--- src/rtl/tx_rs_enc_lfsr_if.sv ---
// Handshake and symbol bus between the frame builder (master) and the RS encoder (slave).
// The frame builder drives the i_* signals and the encoder drives the o_* signals.
interface tx_rs_enc_lfsr_if;
  logic       i_rs_en;
  logic       i_sof;
  logic [7:0] i_data;
  logic       i_valid;
  logic       i_last;
  logic       o_ready;
  logic       o_sof;
  logic [7:0] o_data;
  logic       o_valid;
  logic       o_par;
  logic       o_last;
  logic       o_ovf;

  modport master (
    output i_rs_en, i_sof, i_data, i_valid, i_last,
    input  o_ready, o_sof, o_data, o_valid, o_par, o_last, o_ovf
  );

  modport slave (
    input  i_rs_en, i_sof, i_data, i_valid, i_last,
    output o_ready, o_sof, o_data, o_valid, o_par, o_last, o_ovf
  );
endinterface

--- src/rtl/tx_rs_enc_lfsr.sv ---
// Systematic RS(K_DATA+N_PARITY, K_DATA) LFSR encoder over GF(2^8) with runtime bypass; latency 1.
// o_ready drops for the N_PARITY parity cycles; input offered then is dropped and flagged on sticky o_ovf.
module tx_rs_enc_lfsr #(
  parameter int         N_PARITY  = 16,
  parameter int         K_DATA    = 239,
  parameter logic [8:0] PRIM_POLY = 9'h11D,
  parameter int         FCR       = 0
) (
  input logic            i_clk,
  input logic            i_rst_n,
  tx_rs_enc_lfsr_if.slave bus
);

  localparam logic [1:0] S_IDLE   = 2'd0;
  localparam logic [1:0] S_DATA   = 2'd1;
  localparam logic [1:0] S_PARITY = 2'd2;

  localparam int CW = $clog2(K_DATA + 1);
  localparam int PW = $clog2(N_PARITY);

  function automatic logic [7:0] gf_mul(input logic [7:0] a, input logic [7:0] b);
    logic [7:0] acc;
    logic [7:0] aa;
    acc = 8'h00;
    aa  = a;
    for (int i = 0; i < 8; i++) begin
      if (b[i]) acc = acc ^ aa;
      aa = aa[7] ? ((aa << 1) ^ PRIM_POLY[7:0]) : (aa << 1);
    end
    return acc;
  endfunction

  function automatic logic [7:0] gf_alpha_pow(input int e);
    logic [7:0] r;
    r = 8'h01;
    for (int i = 0; i < e; i++) r = gf_mul(r, 8'h02);
    return r;
  endfunction

  // Multiply out (x + a^(FCR+i)) one root at a time; the leading 1 is implicit in the LFSR.
  function automatic logic [N_PARITY-1:0][7:0] gen_poly();
    logic [N_PARITY:0][7:0] g;
    logic [7:0]             root;
    g    = '0;
    g[0] = 8'h01;
    root = gf_alpha_pow(FCR);
    for (int i = 0; i < N_PARITY; i++) begin
      for (int j = N_PARITY; j > 0; j--) g[j] = g[j-1] ^ gf_mul(g[j], root);
      g[0] = gf_mul(g[0], root);
      root = gf_mul(root, 8'h02);
    end
    return g[N_PARITY-1:0];
  endfunction

  localparam logic [N_PARITY-1:0][7:0] G = gen_poly();

  logic [1:0]                state_q, state_d;
  logic [CW-1:0]             cnt_q, cnt_d;
  logic [PW-1:0]             pcnt_q, pcnt_d;
  logic [N_PARITY-1:0][7:0]  par_q, par_d;
  logic [N_PARITY-1:0][7:0]  par_src, lfsr_nxt;
  logic [7:0]                fb;
  logic                      accept;
  logic                      ready_q, ready_d;
  logic                      sof_q, sof_d;
  logic [7:0]                data_q, data_d;
  logic                      valid_q, valid_d;
  logic                      parf_q, parf_d;
  logic                      last_q, last_d;
  logic                      ovf_q, ovf_d;

  assign accept = bus.i_valid & ready_q;

  // A new codeword starts from an all-zero remainder regardless of what par_q holds.
  always_comb begin
    par_src  = (state_q == S_IDLE) ? '0 : par_q;
    fb       = bus.i_data ^ par_src[N_PARITY-1];
    lfsr_nxt = '0;
    lfsr_nxt[0] = gf_mul(fb, G[0]);
    for (int i = 1; i < N_PARITY; i++) lfsr_nxt[i] = par_src[i-1] ^ gf_mul(fb, G[i]);
  end

  always_comb begin
    state_d = state_q;
    cnt_d   = cnt_q;
    pcnt_d  = pcnt_q;
    par_d   = par_q;
    sof_d   = 1'b0;
    data_d  = 8'h00;
    valid_d = 1'b0;
    parf_d  = 1'b0;
    last_d  = 1'b0;
    ovf_d   = ovf_q | (bus.i_valid & ~ready_q);

    case (state_q)
      S_IDLE: begin
        if (accept) begin
          valid_d = 1'b1;
          data_d  = bus.i_data;
          sof_d   = bus.i_sof;
          if (bus.i_rs_en) begin
            par_d = lfsr_nxt;
            if (bus.i_last || (K_DATA == 1)) begin
              state_d = S_PARITY;
              cnt_d   = '0;
            end else begin
              state_d = S_DATA;
              cnt_d   = CW'(1);
            end
          end else begin
            last_d = bus.i_last;
          end
        end
      end
      S_DATA: begin
        if (accept) begin
          valid_d = 1'b1;
          data_d  = bus.i_data;
          sof_d   = bus.i_sof;
          par_d   = lfsr_nxt;
          if (bus.i_last || (cnt_q == CW'(K_DATA - 1))) begin
            state_d = S_PARITY;
            cnt_d   = '0;
          end else begin
            cnt_d = cnt_q + 1'b1;
          end
        end
      end
      S_PARITY: begin
        valid_d = 1'b1;
        parf_d  = 1'b1;
        data_d  = par_q[N_PARITY-1];
        par_d   = {par_q[N_PARITY-2:0], 8'h00};
        if (pcnt_q == PW'(N_PARITY - 1)) begin
          last_d  = 1'b1;
          pcnt_d  = '0;
          state_d = S_IDLE;
        end else begin
          pcnt_d = pcnt_q + 1'b1;
        end
      end
      default: state_d = S_IDLE;
    endcase

    ready_d = (state_d != S_PARITY);
  end

  always_ff @(posedge i_clk or negedge i_rst_n) begin
    if (!i_rst_n) begin
      state_q <= S_IDLE;
      cnt_q   <= '0;
      pcnt_q  <= '0;
      par_q   <= '0;
      ready_q <= 1'b1;
      sof_q   <= 1'b0;
      data_q  <= 8'h00;
      valid_q <= 1'b0;
      parf_q  <= 1'b0;
      last_q  <= 1'b0;
      ovf_q   <= 1'b0;
    end else begin
      state_q <= state_d;
      cnt_q   <= cnt_d;
      pcnt_q  <= pcnt_d;
      par_q   <= par_d;
      ready_q <= ready_d;
      sof_q   <= sof_d;
      data_q  <= data_d;
      valid_q <= valid_d;
      parf_q  <= parf_d;
      last_q  <= last_d;
      ovf_q   <= ovf_d;
    end
  end

  assign bus.o_ready = ready_q;
  assign bus.o_sof   = sof_q;
  assign bus.o_data  = data_q;
  assign bus.o_valid = valid_q;
  assign bus.o_par   = parf_q;
  assign bus.o_last  = last_q;
  assign bus.o_ovf   = ovf_q;

endmodule

--- src/flat_wrapper.sv ---
// flat-port wrapper written by rule: the top's interface ports become plain ports
module tx_rs_enc_lfsr_flat 
#(
  parameter int         N_PARITY  = 16,
  parameter int         K_DATA    = 239,
  parameter logic [8:0] PRIM_POLY = 9'h11D,
  parameter int         FCR       = 0
)
  (i_clk, i_rst_n, bus_i_rs_en, bus_i_sof, bus_i_data, bus_i_valid, bus_i_last, bus_o_ready, bus_o_sof, bus_o_data, bus_o_valid, bus_o_par, bus_o_last, bus_o_ovf);
  tx_rs_enc_lfsr_if bus_i ();
  input logic i_clk;
  input logic i_rst_n;
  input wire logic [$bits(bus_i.i_rs_en)-1:0] bus_i_rs_en;
  input wire logic [$bits(bus_i.i_sof)-1:0] bus_i_sof;
  input wire logic [$bits(bus_i.i_data)-1:0] bus_i_data;
  input wire logic [$bits(bus_i.i_valid)-1:0] bus_i_valid;
  input wire logic [$bits(bus_i.i_last)-1:0] bus_i_last;
  output wire logic [$bits(bus_i.o_ready)-1:0] bus_o_ready;
  output wire logic [$bits(bus_i.o_sof)-1:0] bus_o_sof;
  output wire logic [$bits(bus_i.o_data)-1:0] bus_o_data;
  output wire logic [$bits(bus_i.o_valid)-1:0] bus_o_valid;
  output wire logic [$bits(bus_i.o_par)-1:0] bus_o_par;
  output wire logic [$bits(bus_i.o_last)-1:0] bus_o_last;
  output wire logic [$bits(bus_i.o_ovf)-1:0] bus_o_ovf;
  assign bus_i.i_rs_en = bus_i_rs_en;
  assign bus_i.i_sof = bus_i_sof;
  assign bus_i.i_data = bus_i_data;
  assign bus_i.i_valid = bus_i_valid;
  assign bus_i.i_last = bus_i_last;
  assign bus_o_ready = bus_i.o_ready;
  assign bus_o_sof = bus_i.o_sof;
  assign bus_o_data = bus_i.o_data;
  assign bus_o_valid = bus_i.o_valid;
  assign bus_o_par = bus_i.o_par;
  assign bus_o_last = bus_i.o_last;
  assign bus_o_ovf = bus_i.o_ovf;
  tx_rs_enc_lfsr #(.N_PARITY(N_PARITY), .K_DATA(K_DATA), .PRIM_POLY(PRIM_POLY), .FCR(FCR)) u_core (.i_clk(i_clk), .i_rst_n(i_rst_n), .bus(bus_i));
endmodule
--- config.mk ---
export PLATFORM = asap7
export DESIGN_NAME = tx_rs_enc_lfsr_flat
export DESIGN_NICKNAME = d
export VERILOG_FILES = /design/src/rtl/tx_rs_enc_lfsr_if.sv /design/src/rtl/tx_rs_enc_lfsr.sv /design/src/flat_wrapper.sv
export SDC_FILE = /design/constraint.sdc
export NUM_CORES = 1
export LEC_CHECK = 0
export BUFFER_PORTS_ARGS = -buffer_cell BUFx4_ASAP7_75t_R
export CORE_MARGIN = 1
export CORE_UTILIZATION = 30
export CORNER = TC
export CTS_BUF_LIST = BUFx8_ASAP7_75t_R
export DETAILED_ROUTE_END_ITERATION = 16
export PLACE_DENSITY = 0.58
export SLEW_MARGIN = 30
export SYNTH_ARGS = -nofsm -noshare
export SYNTH_HDL_FRONTEND = slang
export SYNTH_SLANG_ARGS = --single-unit
--- constraint.sdc ---
# times in ps, capacitances in fF
create_clock -name i_clk -period 360 [get_ports i_clk]
set_input_delay 18 -clock i_clk [delete_from_list [all_inputs] [get_ports i_clk]]
set_output_delay 18 -clock i_clk [all_outputs]
set_load 1 [all_outputs]
# Yosys cells after proc, flatten, opt, wreduce, memory -nomap -nowiden
# Index checks and enable logic that the tools add are counted.
[totals]
ff_bits = 156
latchBits = 0
rom_bits = 0
wordCells = 138
mem_bits_rw = 0
output_inout_bits = 14
n_memories = 0
inputBits = 14
[classes]
n_shift = 0
n_mux = 37
n_reduce_logical = 7
addsub = 2
multipliers = 0
n_div = 0
eq_ne = 8
order_cmp = 0
n_bitwise = 58
[op_table]
columns = ["operator", "n"]
rows = [
  ["$mux 128", 4],
  ["$pmux 128 s3", 1],
  ["$xor 8x8->8", 47],
  ["$mux 8", 5],
  ["$mux 5", 7],
  ["$pmux 8 s2", 2],
  ["$not 4->4", 7],
  ["$mux 2", 6],
  ["$add 8x1->8 const B", 1],
  ["$eq 8x8->1 const B", 1],
  ["$mux 1", 8],
  ["$reduce_and 4->1", 2],
  ["$pmux 2 s3", 1],
  ["$add 4x1->4 const B", 1],
  ["$eq 4x4->1 const B", 1],
  ["$mux 4", 1],
  ["$ne 2x1->1 const B", 2],
  ["$ne 2x2->1 const B", 2],
  ["$pmux 1 s2", 2],
  ["$reduce_bool 3->1", 1],
  ["$and 1x1->1", 2],
  ["$eq 2x1->1 const B", 1],
  ["$eq 2x2->1 const B", 1],
  ["$logic_not 2->1", 1],
  ["5 further kinds", 5],
]

# Longest topological paths before layout
# Gate-level depths: netlist of run 1.
[logic_depth]
depth_word = 22
depth_mapped = 10
mapped_depth_nobuf = 8

# Worst setup path after synthesis of run 1
# OpenSTA, ideal clock, no wires.
[synth_timing]
path_type = "register to register"
startpoint = "register u_core.par_q[127] (netlist bit)"
endpoint = "register u_core.par_q[85] (netlist bit)"
period_less_slack_ps = 365.8
arrival_time_ps = 346.6
setup_time_ps = 19.2
path_stages_with_launch = 9
slack_ps = -5.8
path_cell_list = "DFFASRHQNx1 > BUFx4f > XOR2x2 > AO21x1 > AND2x2 > XNOR2x2 > XOR2x2 > OA211x2 > OA31x2"
[synth_via]
elab_chain_len = 16
[synth_lines]
columns = ["element", "line_no", "rtl"]
rows = [
  ["from (decl)", "tx_rs_enc_lfsr.sv:60", "logic [N_PARITY-1:0][7:0] par_q, par_d;"],
  ["from (signal assigned)", "tx_rs_enc_lfsr.sv:165", "par_q <= par_d;"],
  ["$mux 128 (*)", "tx_rs_enc_lfsr.sv:76", "par_src = (state_q == S_IDLE) ? '0 : par_q;"],
  ["$xor 8x8->8 (*)", "tx_rs_enc_lfsr.sv:77", "fb = bus.i_data ^ par_src[N_PARITY-1];"],
  ["$mux 5 (*)", "tx_rs_enc_lfsr.sv:28", "aa = aa[7] ? ((aa << 1) ^ PRIM_POLY[7:0]) : (aa << 1);"],
  ["$mux 5", "tx_rs_enc_lfsr.sv:28", ""],
  ["$not 4->4 (no source line)", "-", ""],
  ["$mux 5", "tx_rs_enc_lfsr.sv:28", ""],
  ["$not 4->4 (no source line)", "-", ""],
  ["$mux 5", "tx_rs_enc_lfsr.sv:28", ""],
  ["$not 4->4 (no source line)", "-", ""],
  ["$mux 5", "tx_rs_enc_lfsr.sv:28", ""],
  ["$xor 8x8->8", "tx_rs_enc_lfsr.sv:27", "if (b[i]) acc = acc ^ aa;"],
  ["$xor 8x8->8 (*)", "tx_rs_enc_lfsr.sv:27", ""],
  ["$xor 8x8->8 (*)", "tx_rs_enc_lfsr.sv:80", "for (int i = 1; i < N_PARITY; i++) lfsr_nxt[i] = par_src[i-1] ^ gf_mul(fb, G[i]);"],
  ["$mux 128", "tx_rs_enc_lfsr.sv:101", "if (bus.i_rs_en) begin"],
  ["$mux 128", "tx_rs_enc_lfsr.sv:97", "if (accept) begin"],
  ["$pmux 128 s3 (*)", "tx_rs_enc_lfsr.sv:95", "case (state_q)"],
]
# Mark *: on every way between the ends. The rest lies on a longest branch, timed or not. The select of a mux whose other input is x is not followed.
# A chain may end at the register's enable or synchronous reset.

# Worst setup path after layout of run 1
[layout_timing]
startpoint = "register u_core.state_q[1]"
endpoint = "register u_core.par_q[100] (netlist bit)"
[layout_via]
elab_chain_len = 17
[layout_lines]
columns = ["element", "line_no", "rtl"]
rows = [
  ["from (decl)", "tx_rs_enc_lfsr.sv:57", "logic [1:0] state_q, state_d;"],
  ["from (signal assigned)", "tx_rs_enc_lfsr.sv:162", "state_q <= state_d;"],
  ["$logic_not 2->1", "tx_rs_enc_lfsr.sv:76, tx_rs_enc_lfsr.sv:95", ""],
  ["$mux 128", "tx_rs_enc_lfsr.sv:76", ""],
  ["$xor 8x8->8", "tx_rs_enc_lfsr.sv:77", ""],
  ["$not 4->4 (no source line) / $mux 5 (equally long branches)", "-", ""],
  ["$mux 5 / $not 4->4 (equally long branches)", "-", ""],
  ["$not 4->4 (no source line) / $mux 5 (equally long branches)", "-", ""],
  ["$mux 5 / $not 4->4 (equally long branches)", "-", ""],
  ["$not 4->4 (no source line) / $mux 5 (equally long branches)", "-", ""],
  ["$mux 5 / $not 4->4 (equally long branches)", "-", ""],
  ["$xor 8x8->8 (tied with other cells)", "tx_rs_enc_lfsr.sv:27", ""],
  ["$xor 8x8->8 / $mux 5 (equally long branches)", "tx_rs_enc_lfsr.sv:27, tx_rs_enc_lfsr.sv:28", ""],
  ["$xor 8x8->8 (2 in a row)", "tx_rs_enc_lfsr.sv:27", ""],
  ["$xor 8x8->8", "tx_rs_enc_lfsr.sv:80", ""],
  ["$mux 128", "tx_rs_enc_lfsr.sv:101", ""],
  ["$mux 128", "tx_rs_enc_lfsr.sv:97", ""],
  ["$pmux 128 s3", "tx_rs_enc_lfsr.sv:95", ""],
]
# Several ways; a longest one is shown, not always the timed one. The select of a mux whose other input is x is not followed.

==> results by group, run 1 <==
Route
  – Routed len/inst: 2.75 um
  – Drc violations: 0
  – DRT M2 WL: slightly above 2 mm
  – Via count: 14.4k
  – Via/cell ratio: 7.69
  – Iteration-0 DRC Markers: 371
  – M3 WL post-DR: 2.57 mm
  – DRT Pass-1 Iters: 5
  – Top layer in use: M5
  – Antenna Nets Post-Route: 0
  – Final wirelength: a little over 5 mm
  – M4 wire length: 524 um

Worst setup path
  – Worst Path Class, Setup: reg -> reg
  – Crit Path Max Fanout: 6
  – R2r startpoint: u_core.state_q[1]
  – Critical-path top delay cell: DFFASRHQNx1
  – CP required: between 400 and 500 ps
  – Crit path from: u_core.state_q[1]
  – Startpoint Class: register
  – CP Capture Type: register
  – CP arrival: 451 ps
  – Crit path cell chain: BUFx6f, BUFx12f, AO21x1, XOR2x2, OR3x1, OA211x2, OR3x1, AO221x1, OA211x2
  – Worst path max stage delay: 66 ps

Floorplan
  – Die width: 26.7 um
  – Die area: 711 um^2
  – I/O pin total: 28
  – Starting density of the core: a little under a third
  – Die Ht: 26.7 um
  – Core area: 605 um^2
  – # rows: about 90

Yosys
  – Sequential area share after synthesis: 32.4%
  – Adder-cell share of the synthesized area: 0%
  – Ys Warns: 1
  – Cell taking the most area after synthesis: DFFASRHQNx1
  – Avg Inst Size Synth: between 0.1 and 0.15 um^2
  – Synth Register Bits: 156
  – Xor and xnor area share after synthesis: 14.9%
  – Combinational family with the most area after synthesis: compound AO/OA/AOI/OAI gates
  – Ranking of synthesized cells by area: DFFASRHQNx1 32%, XNOR2x2 11%, AO21x1 6.0%
  – Cell area after synthesis: 183 um^2
  – Compound-cell area share of the yosys netlist: 27.9%
  – Async set-reset flop share out of synthesis: 100%
  – Cell variety after synth: 43
  – Synth Instances: approximately 1.3k
  – Simple-Gate Fraction of Synth Area: 18.4%
  – Main synth FF type: DFFASRHQNx1
  – Post-synth top area share: 32.4%

Clock network
  – Worst-Skew Late Latency: about 77 ps
  – H-tree depth: 4
  – CTS Buf Count: 17
  – CTS tree: built
  – CTS clk-pin slew, worst paths: 17 ps
  – Clock tree buffer depth: 2
  – CTS Root Cell: BUFx8
  – # clock sinks: 156

GRT
  – Pin count of the biggest net entering global routing: 84
  – Gr ovfl total: 0
  – Number of global-route vias before repair: 12.3k
  – First-pass GRT wire length: 7.36 mm
  – Total GRT Usage: 8.57%

Hold path
  – Hold path start: bus_i_valid
  – Hold Crit Class: in -> reg

Status
  – Status: finished, violations left
  – Failing checks: negative setup slack

Cells and area
  – Filler instances: 2804
  – P&R area growth vs syn: 23.7%
  – Final net count: 1698
  – Share of layout cells above drive strength 1: 47.3%
  – Finished Layout Cells: 1879
  – Register area: slightly below 60 um^2
  – Multi-input combinational cell area: 115 um^2
  – Diode count: 0

STA
  – Final period utilization: 107%
  – Slew @ Worst Pin: 174 ps
  – Fin. Hold Viols: 0
  – # setup viols final: 71
  – Slew headroom: 45.5%
  – Setup_tns: -922 ps
  – RSZ-0062 raised after global routing: yes
  – Fmax achieved: between 2000 and 3000 MHz
  – Max-slew violations: 0
  – Skew final: 13.8 ps
  – Crit path time final: between 300 and 400 ps
  – Worst hold slack: 5.38 ps
  – Final WS setup: -26.0 ps

Job
  – Max Cap Violations: 0

Place
  – Setup Slack @ Placement: -27.0 ps
  – Hpwl dp: approximately 3.7 mm
  – Port Buffers: 27
  – Inst Count DP: around 1.7k
  – Placer Congestion: slightly above 0.6
-- metal layers --
| metal | up-vias | GRT usage [%] |
|---|---|---|
| M5 | 0 | 1.57 |
| M3 | 907 | 17.3 |
| M1 | 5179 | - |
| M4 | 39 | 2.24 |
| M2 | 8321 | 20.6 |
| M6 | 0 | 0 |
| M7 | - | 0 |
-- flip-flops by register name, indices dropped and copies added, names as in the netlist --
register,count
u_core.bus.o_data,8
u_core.state_q,2
u_core.bus.o_par,1
u_core.bus.o_sof,1
u_core.par_q,128
u_core.bus.o_valid,1
u_core.bus.o_ovf,1
u_core.bus.o_ready,1
u_core.pcnt_q,4
u_core.bus.o_last,1
u_core.cnt_q,8
-- worst paths after layout --
check,depth (start not counted),slack [ps],end
setup / recovery,9,-26,u_core.par_q[100]
min in group asynchronous,5,21,u_core.bus.o_ready
setup reg to reg,9,-26,u_core.par_q[100]
hold / removal,4,5,u_core.bus.o_ovf
hold reg to reg,1,60,u_core.par_q[9]
max in group asynchronous,5,269,u_core.par_q[118]
-- layout make-up --
| class | count | area share, % |
|---|---|---|
| Timing Repair Buffer | 302 | 13.8 |
| Sequential cell | 156 | 26.2 |
| Tap cell | 182 | 2.35 |
| Tie cell | 156 | 3.02 |
| Clock buffer | 21 | 1.63 |
| Clock inverter | 11 | 0.361 |
| Multi-Input combinational cell | 961 | 50.9 |
| Inverter | 90 | 1.76 |
-- cells by family after synthesis --
family | Yosys count
compound gates | 423
simple gates | 367
buf+inv | 186
xor+xnor | 169
flops | 156
other cells | 1
-- placed cells by master (no fill, tap or decap), types with 5 or more instances in the layout --
| master | count |
|---|---|
| AND2x2 | 32 |
| AND2x4 | 15 |
| AND3x1 | 25 |
| AND3x2 | 9 |
| AND3x4 | 5 |
| AND4x1 | 29 |
| AO211x2 | 16 |
| AO21x1 | 113 |
| AO21x2 | 17 |
| AO221x1 | 7 |
| AO32x1 | 25 |
| AOI211x1 | 20 |
| AOI21x1 | 16 |
| AOI221x1 | 9 |
| BUFx2 | 33 |
| BUFx3 | 169 |
| BUFx4 | 28 |
| BUFx6f | 64 |
| BUFx8 | 21 |
| DFFASRHQNx1 | 156 |
| INVx1 | 88 |
| INVx2 | 7 |
| NAND2x1 | 106 |
| NAND2x2 | 11 |
| NAND3x2 | 5 |
| NOR2x1 | 39 |
| OA211x2 | 62 |
| OA21x2 | 89 |
| OA31x2 | 22 |
| OAI21x1 | 20 |
| OR2x2 | 6 |
| OR3x1 | 53 |
| OR4x1 | 19 |
| TIEHIx1 | 156 |
| XNOR2x2 | 127 |
| XOR2x2 | 39 |
-- metrics by stage --
step,util [%],cell area [um^2]
floorplan,-,189
detailed placement,34.3,208
finish,37.3,226
global route,37.3,226
CTS,35.9,217
global placement,34.3,208
-- what timing repair did --
action / 4_1_cts / 5_1_grt
hold buffers: 22 / 8
gates cloned: 3 / 4
setup buffers: 18 / 46
endpoints found under the setup margin: 94 / 107
endpoints found under the hold margin: 41 / 10
gates resized for setup: 35 / 75
pin swaps: 53 / 172
-- Yosys cell counts (22+ instances only) --
library cell	count
BUFx2	78
OA31x2	22
DFFASRHQNx1	156
OA21x2	89
XNOR2x2	127
NAND2x1	115
AND4x1	29
OR3x1	56
AND2x2	47
OA211x2	62
INVx1	90
XOR2x2	39
AO21x1	126
AND3x1	39
NOR2x1	41
AO32x1	25
-- worst max-delay path: cells and delay by family, from the launching register on --
| kind | cells | cell delay, ps |
|---|---|---|
| xor gates and xnor gates | 1 | 41 |
| and+or+nand+nor | 2 | 79 |
| AOI/OAI and AO/OA | 4 | 134 |
| DFF | 1 | 66 |
| buffers and inverters | 2 | 50 |
Power of run 1 is left out: the tool's default activity adds up to more than one toggle a clock period on the data nets, which glitch-free logic cannot reach.
==> inputs of run 2 (changes only) <==
--- a/config.mk
+++ b/config.mk
@@ -7,3 +7,5 @@
 export LEC_CHECK = 0
+export ABC_AREA = 1
 export BUFFER_PORTS_ARGS = -buffer_cell BUFx4_ASAP7_75t_R
+export CORE_ASPECT_RATIO = 0.9
 export CORE_MARGIN = 1
==> constraint.sdc (replaced) <==
# times in ps, capacitances in fF
create_clock -name i_clk -period 360 [get_ports i_clk]
set_input_delay 72 -clock i_clk [delete_from_list [all_inputs] [get_ports i_clk]]
set_output_delay 72 -clock i_clk [all_outputs]
set_load 1 [all_outputs]
==> results by group, run 2 <==
Worst setup path
  – Critical-path top delay cell: DFFASRHQNx1
  – CP required: about 420 ps
  – Crit Path Max Fanout: 14
  – Crit path cell chain: BUFx3, AOI21x1, XOR2x2, XOR2x2, XOR2x2, BUFx3, XOR2x2, NOR2x1, AOI22x1, XNOR2x2, AO21x1
  – Worst r2r path cells: 11
  – CP arrival: 468 ps
  – Critical Path Most Common Cell: XOR2x2
  – CP Capture Type: register
  – Worst Path Class, Setup: reg -> reg
  – Startpoint Class: register
  – Worst R2R Setup Slack: -47 ps
  – Worst path max stage delay: approximately 66 ps

Yosys
  – Most instantiated cells after synthesis: 271 x NOR2x1, 171 x AO21x1, 156 x DFFASRHQNx1
  – Cell variety after synth: 28
  – Cell taking the most area after synthesis: DFFASRHQNx1
  – Cell area after synthesis: ~160 um^2
  – Avg Inst Size Synth: 0.139 um^2
  – Async set-reset flop share out of synthesis: 100%
  – Post-synth top area share: 37.9%
  – Ys Warns: 1
  – Main synth FF type: DFFASRHQNx1
  – Synth Instances: around 1.1k
  – Sequential area share after synthesis: 37.9%
  – Most frequent cell after synthesis: NOR2x1
  – Synth Register Bits: about 160
  – Ranking of synthesized cells by area: DFFASRHQNx1 38%, NOR2x1 15%, XOR2x2 13%

Cells and area
  – Filler instances: 2373
  – Most common cell after layout, fill and taps aside: NOR2x1
  – Most frequent cells in the layout: 263 x NOR2x1, 164 x AO21x1, 156 x DFFASRHQNx1, 156 x TIEHIx1, 124 x XOR2x2
  – Diode count: 0
  – Max FFs per register: ~130
  – P&R area growth vs syn: 22.2%
  – Share of layout cells above drive strength 1: 34.9%
  – Utilization after layout: about 37%
  – Largest Register: u_core.par_q
  – Final net count: 1446

STA
  – Max-slew violations: 0
  – # setup viols final: between 90 and 100
  – Skew final: 5.84 ps
  – Worst hold slack: 20.6 ps
  – Crit path time final: between 400 and 500 ps
  – Slew @ Worst Pin: 123 ps
  – Slew headroom: about three fifths
  – Final period utilization: 113%
  – RSZ-0062 raised after global routing: yes
  – Final WS setup: -47.4 ps
  – Fmax achieved: 2450 MHz
  – Fin. Hold Viols: 0

GRT
  – Total GRT Usage: under 10%
  – Number of global-route vias before repair: around 9.4k
  – First-pass GRT wire length: 5.26 mm
  – Pin count of the biggest net entering global routing: 125
  – Gr ovfl total: 0

Route
  – Via count: about 11k
  – Final wirelength: approximately 3.5 mm
  – Iteration-0 DRC Markers: 203
  – DRT Pass-1 Iters: 4
  – Drc violations: 0
  – Via/cell ratio: 6.60
  – Routed len/inst: roughly 2.2 um
  – Antenna Nets Post-Route: 0

Clock network
  – H-tree depth: 4
  – CTS clk-pin slew, worst paths: about 19 ps
  – CTS tree: built
  – # clock sinks: 156
  – CTS Root Cell: BUFx8
  – Clock tree buffer depth: 2
  – CTS Hold Bufs: 0
  – CTS Buf Count: 17
  – Worst-Skew Late Latency: 69 ps

Floorplan
  – Die width: 26.0 um
  – Core area: ~510 um^2
  – Die area: 616 um^2
  – # rows: 79
  – I/O pin total: 28
  – Die Ht: 23.6 um
  – Starting density of the core: 30.5%

Place
  – Placer Congestion: 0.609
  – Port Buffers: 27
  – Hpwl dp: 2.53 mm

Status
  – Failing checks: negative setup slack
  – Status: finished, violations left

Job
  – Max Cap Violations: 0

Hold path
  – Hold Crit Class: in -> async
-- run 2: changes by cell type after synthesis, sizes merged, moves of 38 or more --
cell / before / now
AO21: 129 / 171
XNOR2: 130 / 59
OA21: 89 / 15
OR3: 57 / 6
NAND2: 116 / 46
BUF: 96 / 58
XOR2: 39 / 126
NOR2: 41 / 271
OA211: 62 / 1
-- run 2: metal layers --
layer  wire [um]  track usage, %
M7             0               0
M6             1               0
M5            59            1.46
M4           236            1.89
M3          1630            12.9
M2          1530            17.8
-- run 2: cell families (layout without fill, tap and decap cells) --
logic type / after synthesis / count (layout) / synth area share, %
buf+inv: 137 / 305 / 5.12
compound gates: 264 / 264 / 16.6
flops: 156 / 156 / 37.9
simple gates: 379 / 379 / 21.4
other cells: 1 / 156 / 0.0280
xor+xnor: 185 / 185 / 19.0
-- run 2: worst max-delay path, delay by kind of cell (launching register included) --
kind	cells	cell delay (ps)
xor gates and xnor gates	5	192
DFF	1	66
AOI/OAI and AO/OA	3	59
buffers and inverters	2	61
and+or+nand+nor	1	16
-- run 2: what timing repair did --
| action | 4_1_cts | 5_1_grt |
|---|---|---|
| gates resized for setup | 36 | 28 |
| cloned | 0 | 0 |
| endpoints found under the setup margin | 103 | 109 |
| pin swaps | 29 | 30 |
| setup buffers | 18 | 9 |
-- run 2: worst paths after layout --
kind / to / startpoint
max reg2reg: u_core.par_q[80] / u_core.state_q[1]
min in group i_clk: u_core.bus.o_sof / bus_i_sof
min: u_core.par_q[45] / i_rst_n
max in group asynchronous: u_core.par_q[110] / i_rst_n
min reg2reg: u_core.par_q[55] / u_core.par_q[55]
max: u_core.par_q[80] / u_core.state_q[1]
-- run 2: final cells by class --
| cell class | count | area (um^2) | area share, % |
|---|---|---|---|
| Multi-Input combinational cell | 828 | 90.4 | 47.4 |
| Sequential cell | 156 | 59.1 | 31.0 |
| Timing Repair Buffer | 194 | 21.0 | 11.0 |
| Tie cell | 156 | 6.82 | 3.58 |
| Tap cell | 158 | 4.61 | 2.42 |
| Inverter | 79 | 3.79 | 1.99 |
| Clock buffer | 17 | 2.97 | 1.56 |
| Clock inverter | 15 | 2.03 | 1.06 |
-- run 2: through the flow --
| step | worst slack, ps | instances | instance area (um^2) | TNS [ps] |
|---|---|---|---|---|
| final | -47.4 | 1603 | 191 | -2805 |
| after global routing | -53.2 | 1603 | 191 | -3450 |
| after CTS | -41.7 | 1599 | 189 | -2516 |
| after detailed placement | -47.8 | 1550 | 181 | -2583 |
| after global placement | -46.1 | 1550 | 181 | -2395 |
| after floorplan | -59.9 | 1277 | 164 | -1357 |
Power of run 2 is left out for the same reason.
==> inputs of run 3 (changes only) <==
Settings changed: TNS_END_PERCENT set to 50.
==> results by group, run 3 (synthesis gave the netlist of run 2 again) <==
Clock network
  – CTS Hold Bufs: 0
  – CTS Buf Count: 17
  – CTS tree: built
  – Worst-Skew Late Latency: 68 ps
  – CTS Root Cell: BUFx8
  – Clock tree buffer depth: 2
  – CTS clk-pin slew, worst paths: 17 ps
  – # clock sinks: between 150 and 200
  – H-tree depth: 4

Route
  – Routed len/inst: about 2.2 um
  – Final wirelength: around 3.5 mm
  – Drc violations: 0
  – Iteration-0 DRC Markers: 213
  – Antenna Nets Post-Route: 0
  – Via count: 10.6k
  – DRT M2 WL: between 1.5 and 2 mm
  – DRT Pass-1 Iters: 5
  – M4 wire length: 286 um
  – Via/cell ratio: 6.68
  – Top layer in use: M5
  – M3 WL post-DR: 1.59 mm

STA
  – Slew @ Worst Pin: 189 ps
  – Final period utilization: 113%
  – # setup viols final: 93
  – Final WS setup: -46.2 ps
  – Slew headroom: 40.8%
  – Worst hold slack: 12.8 ps
  – RSZ-0062 raised after global routing: yes
  – Skew final: 5.43 ps
  – Max-slew violations: 0
  – Fmax achieved: ~2500 MHz
  – Fin. Hold Viols: 0
  – Crit path time final: 406 ps

GRT
  – Gr ovfl total: 0
  – Number of global-route vias before repair: ~9.4k
  – Pin count of the biggest net entering global routing: 69
  – First-pass GRT wire length: ~5.2 mm
  – Total GRT Usage: 6.90%

Cells and area
  – Most common cell after layout, fill and taps aside: NOR2x1
  – Largest Register: u_core.par_q
  – P&R area growth vs syn: 20.6%
  – Most frequent cells in the layout: 259 x NOR2x1, 166 x AO21x1, 156 x DFFASRHQNx1, 156 x TIEHIx1, 124 x XOR2x2
  – Utilization after layout: 36.8%
  – Finished Layout Cells: 1594
  – Diode count: 0
  – Max FFs per register: 128
  – Final net count: 1437
  – Share of layout cells above drive strength 1: between 30% and 40%

Floorplan
  – Die area: 616 um^2
  – Core area: 511 um^2
  – I/O pin total: 28
  – Die width: 26.0 um
  – # rows: 79
  – Starting density of the core: 30.5%
  – Die Ht: 23.6 um

Place
  – Port Buffers: 27
  – Inst Count DP: between 1.5k and 2k
  – Placer Congestion: 0.614
  – Hpwl dp: 2.58 mm

Worst setup path
  – R2r startpoint: u_core.state_q[0]
  – Crit Path Max Fanout: 9
  – CP arrival: 454 ps
  – Worst Path Class, Setup: reg -> reg
  – Worst r2r path cells: 12
  – Worst R2R Setup Slack: -46 ps
  – Startpoint Class: register
  – CP required: between 400 and 500 ps
  – CP Capture Type: register
  – R2R Path End: u_core.par_q[43]

Job
  – Max Cap Violations: 0

Status
  – Failing checks: negative setup slack
  – Status: finished, violations left

Hold path
  – Hold Crit Class: in -> async
run 3: cell count changes in the layout (fill, tap and decap cells not counted), sizes merged:
cell and change:
CKINVDC -3, BUF -8, INV +2
run 3: worst max path at each step:
stage	from	end	slack, ps	depth (start not counted)
5_1_grt	u_core.state_q[1]	u_core.par_q[56]	-57	11
3_3_place_gp	bus_i_data[7]	u_core.par_q[43]	-47	12
3_5_place_dp	u_core.state_q[1]	u_core.par_q[43]	-49	12
2_1_floorplan	u_core.state_q[0]	u_core.par_q[125]	-60	12
4_1_cts	u_core.state_q[1]	u_core.par_q[56]	-44	11
6_report	u_core.state_q[0]	u_core.par_q[43]	-46	12
run 3: cell type report:
class,count,area (um^2)
timing repair buffer,185,19.1
multi-input combinational,828,90.7
clock buffer,18,3.15
tie,156,6.82
sequential,156,59.1
tap,158,4.61
fill,2455,323
clock inverter,14,0.991
inverter,79,3.67
run 3: worst max-delay path, cell delays in order (launching register included):
cell and delay (ps):
DFFASRHQNx1 65, BUFx6f 29, AND2x4 25, NOR2x2 9
XNOR2x2 37, XOR2x2 43, BUFx3 25, XOR2x2 31
XOR2x2 38, AO21x1 22, AND3x1 28, OAI21x1 14
NAND2x1 16
run 3: per-layer routing:
| layer | global-route usage [%] | vias up |
|---|---|---|
| M1 | - | 4011 |
| M2 | 18.1 | 6121 |
| M3 | 12.6 | 456 |
| M4 | 1.85 | 56 |
| M5 | 1.35 | 0 |
| M6 | 0 | 0 |
| M7 | 0 | - |
run 3: metrics by stage:
| step | TNS, ps | setup WS (ps) | instance area, um^2 |
|---|---|---|---|
| after global routing | -3134 | -57.5 | 188 |
| after CTS | -2113 | -44.2 | 187 |
| after floorplan | -1364 | -60.4 | 163 |
| after global placement | -2118 | -46.7 | 181 |
| final | -2234 | -46.2 | 188 |
| after detailed placement | -2417 | -48.7 | 181 |
run 3: repair_timing:
action	4_1_cts	5_1_grt
resized for setup	29	18
pin swaps	6	7
endpoints found under the setup margin	103	106
setup buffers	2	3
Power of run 3 is left out for the same reason.
